## src/rtl/i2c_led_array_pkg.sv

```systemverilog
// Shared constants for the I2C-fed WS2812 LED controller: serialiser state
// encodings and the brightness register address.
package i2c_led_array_pkg;

    localparam logic [2:0] ST_IDLE = 3'd0;
    localparam logic [2:0] ST_LOAD = 3'd1;
    localparam logic [2:0] ST_HIGH = 3'd2;
    localparam logic [2:0] ST_LOW  = 3'd3;
    localparam logic [2:0] ST_RST  = 3'd4;

    localparam logic [7:0] REG_BRIGHT = 8'hFF;

endpackage

```

## src/rtl/ws2812_tx.sv

```systemverilog
// WS2812 serialiser: fetches bytes on request, sends them MSB first with
// per-bit high/low timing, then holds the line low for the latch period.
module ws2812_tx
    import i2c_led_array_pkg::*;
#(
    parameter int unsigned NUM_BYTES = 9,
    parameter int unsigned T0H_CYC   = 4,
    parameter int unsigned T1H_CYC   = 8,
    parameter int unsigned TBIT_CYC  = 12,
    parameter int unsigned TRST_CYC  = 600
) (
    input  logic       clk,
    input  logic       reset,
    input  logic [7:0] byte_in,
    input  logic       byte_valid,
    output logic       byte_req,
    output logic       frame_done,
    output logic       led_o,
    output logic       busy
);

    localparam logic [15:0] T0H  = 16'(T0H_CYC);
    localparam logic [15:0] T1H  = 16'(T1H_CYC);
    localparam logic [15:0] LOW0 = 16'(TBIT_CYC - T0H_CYC);
    localparam logic [15:0] LOW1 = 16'(TBIT_CYC - T1H_CYC);
    localparam logic [15:0] TRST = 16'(TRST_CYC);

    logic [2:0]  state_q, state_d;
    logic [15:0] cyc_q, cyc_d;
    logic [2:0]  bit_q, bit_d;
    logic [7:0]  byte_cnt_q, byte_cnt_d;
    logic [7:0]  sh_q, sh_d;
    logic        val_q, val_d;
    logic [7:0]  cur;
    logic        last;

    assign last  = (bit_q == 3'd7) && (byte_cnt_q == 8'(NUM_BYTES - 1));
    assign led_o = (state_q == ST_HIGH);
    assign busy  = (state_q != ST_IDLE);

    always_comb begin
        state_d    = state_q;
        cyc_d      = cyc_q;
        bit_d      = bit_q;
        byte_cnt_d = byte_cnt_q;
        sh_d       = sh_q;
        val_d      = val_q;
        byte_req   = 1'b0;
        frame_done = 1'b0;
        cur        = (bit_q == 3'd0) ? byte_in : sh_q;
        case (state_q)
            ST_IDLE: begin
                if (byte_valid) begin
                    state_d    = ST_LOAD;
                    bit_d      = 3'd0;
                    byte_cnt_d = 8'd0;
                end
            end
            ST_LOAD: begin
                byte_req = (bit_q == 3'd0);
                val_d    = cur[7];
                sh_d     = {cur[6:0], 1'b0};
                cyc_d    = cur[7] ? T1H - 16'd1 : T0H - 16'd1;
                state_d  = ST_HIGH;
            end
            ST_HIGH: begin
                if (cyc_q == 16'd0) begin
                    state_d = ST_LOW;
                    // LOAD of the next bit supplies one low cycle, except after the last bit
                    cyc_d   = (val_q ? LOW1 : LOW0) - (last ? 16'd1 : 16'd2);
                end else begin
                    cyc_d = cyc_q - 16'd1;
                end
            end
            ST_LOW: begin
                if (cyc_q != 16'd0) begin
                    cyc_d = cyc_q - 16'd1;
                end else if (last) begin
                    state_d = ST_RST;
                    cyc_d   = TRST - 16'd1;
                end else begin
                    state_d = ST_LOAD;
                    bit_d   = bit_q + 3'd1;
                    if (bit_q == 3'd7) begin
                        byte_cnt_d = byte_cnt_q + 8'd1;
                    end
                end
            end
            ST_RST: begin
                if (cyc_q == 16'd0) begin
                    state_d    = ST_IDLE;
                    frame_done = 1'b1;
                end else begin
                    cyc_d = cyc_q - 16'd1;
                end
            end
            default: state_d = ST_IDLE;
        endcase
    end

    always_ff @(posedge clk) begin
        if (reset) begin
            state_q    <= ST_IDLE;
            cyc_q      <= 16'd0;
            bit_q      <= 3'd0;
            byte_cnt_q <= 8'd0;
            sh_q       <= 8'd0;
            val_q      <= 1'b0;
        end else begin
            state_q    <= state_d;
            cyc_q      <= cyc_d;
            bit_q      <= bit_d;
            byte_cnt_q <= byte_cnt_d;
            sh_q       <= sh_d;
            val_q      <= val_d;
        end
    end

endmodule

```

## src/rtl/i2c_led_array.sv

```systemverilog
// Register-mapped WS2812 chain controller fed by an I2C byte stream, with
// shadow/active frame buffers. Optional global dimmer: define GLOBAL_DIM_EN.
module i2c_led_array
    import i2c_led_array_pkg::*;
#(
    parameter int unsigned LED_CNT  = 3,
    parameter int unsigned COLORS   = 3,
    parameter int unsigned T0H_CYC  = 4,
    parameter int unsigned T1H_CYC  = 8,
    parameter int unsigned TBIT_CYC = 12,
    parameter int unsigned TRST_CYC = 600
) (
    input  logic       clk,
    input  logic       reset,
    input  logic [7:0] rx_data,
    input  logic       rx_valid,
    input  logic       rx_start,
    input  logic       rx_stop,
    output logic       led_o,
    output logic       busy_o,
    output logic       pending_o
);

    localparam int unsigned NUM_BYTES = LED_CNT * COLORS;
    localparam logic [7:0]  LAST_PTR  = 8'(NUM_BYTES - 1);

    logic [7:0] shadow_q [NUM_BYTES];
    logic [7:0] shadow_d [NUM_BYTES];
    logic [7:0] active_q [NUM_BYTES];
    logic [7:0] ptr_q, idx_q;
    logic       expect_ptr_q, dirty_q, pending_q;
    logic       wr_en, commit, start;
    logic       tx_busy, byte_req, frame_done;
    logic [7:0] byte_raw, byte_tx;

    assign wr_en     = rx_valid && !expect_ptr_q && (ptr_q < 8'(NUM_BYTES));
    // A byte arriving with STOP is written first, so it counts toward the commit
    assign commit    = rx_stop && (dirty_q || wr_en);
    assign start     = !tx_busy && (commit || pending_q);
    assign busy_o    = tx_busy;
    assign pending_o = pending_q;

    always_comb begin
        for (int i = 0; i < NUM_BYTES; i++) begin
            shadow_d[i] = (wr_en && ptr_q == 8'(i)) ? rx_data : shadow_q[i];
        end
    end

    always_comb begin
        byte_raw = 8'd0;
        for (int i = 0; i < NUM_BYTES; i++) begin
            if (idx_q == 8'(i)) byte_raw = active_q[i];
        end
    end

`ifdef GLOBAL_DIM_EN
    logic [7:0]  bright_q;
    logic [15:0] prod;
    logic        bright_wr;

    assign bright_wr = rx_valid && !expect_ptr_q && (ptr_q == REG_BRIGHT);
    assign prod      = 16'(byte_raw) * (16'(bright_q) + 16'd1);
    assign byte_tx   = 8'(prod >> 8);

    always_ff @(posedge clk) begin
        if (reset) begin
            bright_q <= 8'hFF;
        end else if (bright_wr) begin
            bright_q <= rx_data;
        end
    end
`else
    assign byte_tx = byte_raw;
`endif

    always_ff @(posedge clk) begin
        if (reset) begin
            for (int i = 0; i < NUM_BYTES; i++) begin
                shadow_q[i] <= 8'd0;
                active_q[i] <= 8'd0;
            end
            ptr_q        <= 8'd0;
            idx_q        <= 8'd0;
            expect_ptr_q <= 1'b0;
            dirty_q      <= 1'b0;
            pending_q    <= 1'b0;
        end else begin
            shadow_q <= shadow_d;
            if (rx_valid && expect_ptr_q) begin
                ptr_q        <= rx_data;
                expect_ptr_q <= 1'b0;
            end else if (wr_en) begin
                ptr_q <= (ptr_q == LAST_PTR) ? 8'd0 : ptr_q + 8'd1;
            end
            if (rx_start) expect_ptr_q <= 1'b1;

            if (commit) begin
                dirty_q <= 1'b0;
            end else if (wr_en) begin
                dirty_q <= 1'b1;
            end

            // Back-to-back commits collapse into one copy of the latest shadow
            if (start) begin
                active_q  <= shadow_d;
                pending_q <= 1'b0;
            end else if (commit) begin
                pending_q <= 1'b1;
            end

            if (start || frame_done) begin
                idx_q <= 8'd0;
            end else if (byte_req) begin
                idx_q <= idx_q + 8'd1;
            end
        end
    end

    ws2812_tx #(
        .NUM_BYTES(NUM_BYTES),
        .T0H_CYC  (T0H_CYC),
        .T1H_CYC  (T1H_CYC),
        .TBIT_CYC (TBIT_CYC),
        .TRST_CYC (TRST_CYC)
    ) u_tx (
        .clk       (clk),
        .reset     (reset),
        .byte_in   (byte_tx),
        .byte_valid(start),
        .byte_req  (byte_req),
        .frame_done(frame_done),
        .led_o     (led_o),
        .busy      (tx_busy)
    );

endmodule

```

## config.mk

```make
export PLATFORM = asap7
export DESIGN_NAME = i2c_led_array
export DESIGN_NICKNAME = d
export VERILOG_FILES = /design/src/rtl/i2c_led_array_pkg.sv /design/src/rtl/ws2812_tx.sv /design/src/rtl/i2c_led_array.sv
export SDC_FILE = /design/constraint.sdc
export NUM_CORES = 1
export LEC_CHECK = 0
export ABC_AREA = 1
export CAP_MARGIN = 20
export CORE_UTILIZATION = 68
export CORNER = TC
export DETAILED_ROUTE_END_ITERATION = 8
export DONT_BUFFER_PORTS = 1
export GPL_TIMING_DRIVEN = 0
export PLACE_DENSITY = 0.84
export REMOVE_ABC_BUFFERS = 1
export SLEW_MARGIN = 20
export SYNTH_ARGS = -nofsm -noshare
export SYNTH_HDL_FRONTEND = slang
export SYNTH_SLANG_ARGS = --single-unit
```

## constraint.sdc

```tcl
# times in ps, capacitances in fF
create_clock -name clk -period 992 [get_ports clk]
set_input_delay 297.6 -clock clk [delete_from_list [all_inputs] [get_ports clk]]
set_output_delay 297.6 -clock clk [all_outputs]
set_load 5 [all_outputs]
```

==> results.yml <==
run_status:
  status: "finished, final reports clean"
power:
  pwr-share-clk: 0.242
  p_int_mw: 0.523
  swShare: 0.357
  p_switching_mw: 0.290
  ir_drop_mv: 2.15
  power_leakage_nw: 135
  p_per_area_mw_per_mm2: 5310
  power_frac_comb: 0.361
  seq_power_share: 0.397
detailed_routing:
  wire_per_inst_um: 2.04
  routed_via_density: 7.41
  detail-route-antenna-nets: 0
  dr.first_iter.drc_count: 225
  vias: 9201
  drc: 0
  wl_mm: 2.53
  dr.pass1.iters: 4
layout:
  drive_gt1_frac: 0.193
  area_growth_pct: 4.41
  diodes: 0
  fin_nets: 1129
cts:
  holdBufCountCts: 0
  clkSlewWorstSetupHoldPaths_ps: 15
  cts_resized: 0
  cts_inserted_buffers: 25
  cts_tree: "done"
  cts_setup_buffers: 0
  htreeDepth: 1
  clock_path_buffers: 3
  cts_num_sinks: 201
  clk_latency_ps: 100
  cts-root-buf: "BUFx4"
critical_path:
  crit_type: "primary input to register"
  r2r-start: "ptr_q[3]"
  crit_start: "rx_valid"
  cp.arrival_ps: 772
  path_max_fanout: 23
  cpMaxStageDelayCell: "NAND2x1"
  slowest_delay_ps: 58
  critPathLaunchType: "primary input"
  critPathCaptureType: "register"
  crit_required_ps: 1075
  crit_chain: "OA211x2 > NAND2x2 > AND2x2 > OAI21x1 > NAND2x1 > BUFx6f > BUFx6f > NAND2x1 > BUFx6f > BUFx6f > BUFx6f > BUFx6f > INVx2 > OA22x2"
  cp_common_cell: "BUFx6f"
  r2r_cells: 16
placement:
  dp_hpwl_mm: 1.78
  gp_congestion: 0.547
  port_buffers: 0
yosys:
  synthArstFlopShare: 0
  synth_commonest_cells: "201 x DFFHQNx1, 183 x INVx1, 149 x NAND2x1"
  yosysMostFrequentCell: "DFFHQNx1"
  synth_top_area_frac: 0.400
  synth-seq-area-share: 0.400
  synth-main-ff-cell: "DFFHQNx1"
  yosys_warnings: 1
  yosysTopAreaCell: "DFFHQNx1"
  synth_cell_types: 40
  ys_ff_latch: 201
  synth_area_leaders: "DFFHQNx1 40%, NAND2x1 8.9%, INVx1 5.5%, AOI21x1 4.6%, NOR2x1 4.3%"
  syn_area_sq_um: 147
  syn_inst: 1139
  syn_area_per_cell_sq_um: 0.129
grt:
  grt_max_degree: 64
  grt_pass1_wl_mm: 4.14
  grt_pass1_vias: 8603
  grt.total_usage: 0.111
  grt_overflow_total: 0
min_path:
  hp-class: "register to register"
  hold_path_depth: 1
  hold_start: "active_q[30]"
sta:
  worstMarginPinSlew_ps: 163
  fin_crit_sh: 0.695
  fin_hold_ws_ps: 53.7
  hold_violations: 0
  finalSetupViolCount: 0
  finalCriticalPeriod_ps: 689
  max_freq_mhz: 1450
  maxSlewHeadroom: 0.490
  skew_ps: 9.97
  finalMaxSlewViolations: 0
  rsz0062_at_grt: "no"
  setup_tns_ps: 0
run:
  maxCapViolations: 0
floorplanning:
  fp.dieW_um: 16.7
  die_h_um: 16.7
  core-area_sq_um: 213
  io-pin-count: 16
  initial_utilization: 0.687
  die_area_sq_um: 278
  rows: 54
## path summary, 6_finish.rpt
kind                                      to  slack [ps]
worst max-delay path             active_q[0]         303
worst max register to register  active_q[14]         409
worst min register to register  active_q[30]          54
worst min-delay path            active_q[30]          54
## cells in the final DEF, fill, tap and decap left out, types with 4 or more instances in the layout
cell and n:
AO21x1 47, AOI21x1 58, XOR2x2 12, AOI211x1 9, NAND2x2 7, AOI22x1 42
DFFHQNx1 201, BUFx6f 13, BUFx8 22, NOR2x2 5, INVx1 182, NOR3x1 4
BUFx2 10, NAND3x1 38, NAND2x1 149, INVx2 7, AND2x2 38, OA22x2 9
BUFx4f 6, INVx3 4, OAI21x1 30, OA211x2 18, AND3x1 24, AO221x1 7
XNOR2x2 5, OR3x1 23, OA21x2 51, NOR2x1 72, AO32x1 22
## worst max-delay path, delay by kind of cell
family / cells / cell delay (ps)
AND/OR/NAND/NOR: 4 / 138
AO/OA/AOI/OAI: 3 / 99
buffers and inverters: 7 / 215
## power by group through the flow
| stage | clock network [mW] | logic [mW] | registers, mW |
|---|---|---|---|
| 3_3_place_gp | 0 | 0.293 | 0.330 |
| 2_1_floorplan | 0 | 0.263 | 0.328 |
| 6_report | 0.197 | 0.293 | 0.323 |
| 3_5_place_dp | 0 | 0.293 | 0.331 |
| 4_1_cts | 0.198 | 0.294 | 0.323 |
| 5_1_grt | 0.206 | 0.307 | 0.324 |
## cell families (layout without fill, tap and decap cells)
group,after synthesis,after routing,share of synthesized area
simple gates,369,369,0.250
compound gates,295,295,0.236
buf+inv,257,252,0.0953
flops,201,201,0.400
xor+xnor,17,17,0.0186
## sequential cells by signal, summed over array words and instances, names as in the netlist, 7 cells and up
signal	count
u_tx.cyc_q	16
shadow_q	72
u_tx.sh_q	7
ptr_q	8
u_tx.byte_cnt_q	8
active_q	72
idx_q	8
## layer usage
layer / share of wire / wire length, um / global-route usage / vias to the layer above
M6: 0 / 0 / 0 / 0
M7: 0 / 0 / 0 / -
M4: 0.093 / 235 / 0.0215 / 45
M3: 0.52 / 1310 / 0.241 / 438
M1: - / - / - / 3665
M2: 0.37 / 938 / 0.254 / 5053
M5: 0.019 / 47 / 0.0166 / 0
## through the flow
stage | util | total power, mW | instances | setup slack (ps) | area (sq um)
final | 0.718 | 0.813 | 1242 | 303 | 153
after global routing | 0.718 | 0.837 | 1242 | 298 | 153
after CTS | 0.718 | 0.814 | 1242 | 313 | 153
after detailed placement | 0.689 | 0.624 | 1197 | 210 | 147
after global placement | 0.677 | 0.623 | 1182 | -510 | 144
after floorplan | - | 0.591 | 1074 | -239 | 141
## area by class of cell
type                            count  area (sq um)
Fill cell                        1065          60.2
Clock inverter                      2         0.190
Multi-Input combinational cell    681          74.1
Inverter                          192          8.59
Tap cell                          108          3.15
Sequential cell                   201          58.6
Clock buffer                       43          5.99
Timing Repair Buffer               15          2.54
Note: power is estimated with default switching activity, not from simulation.
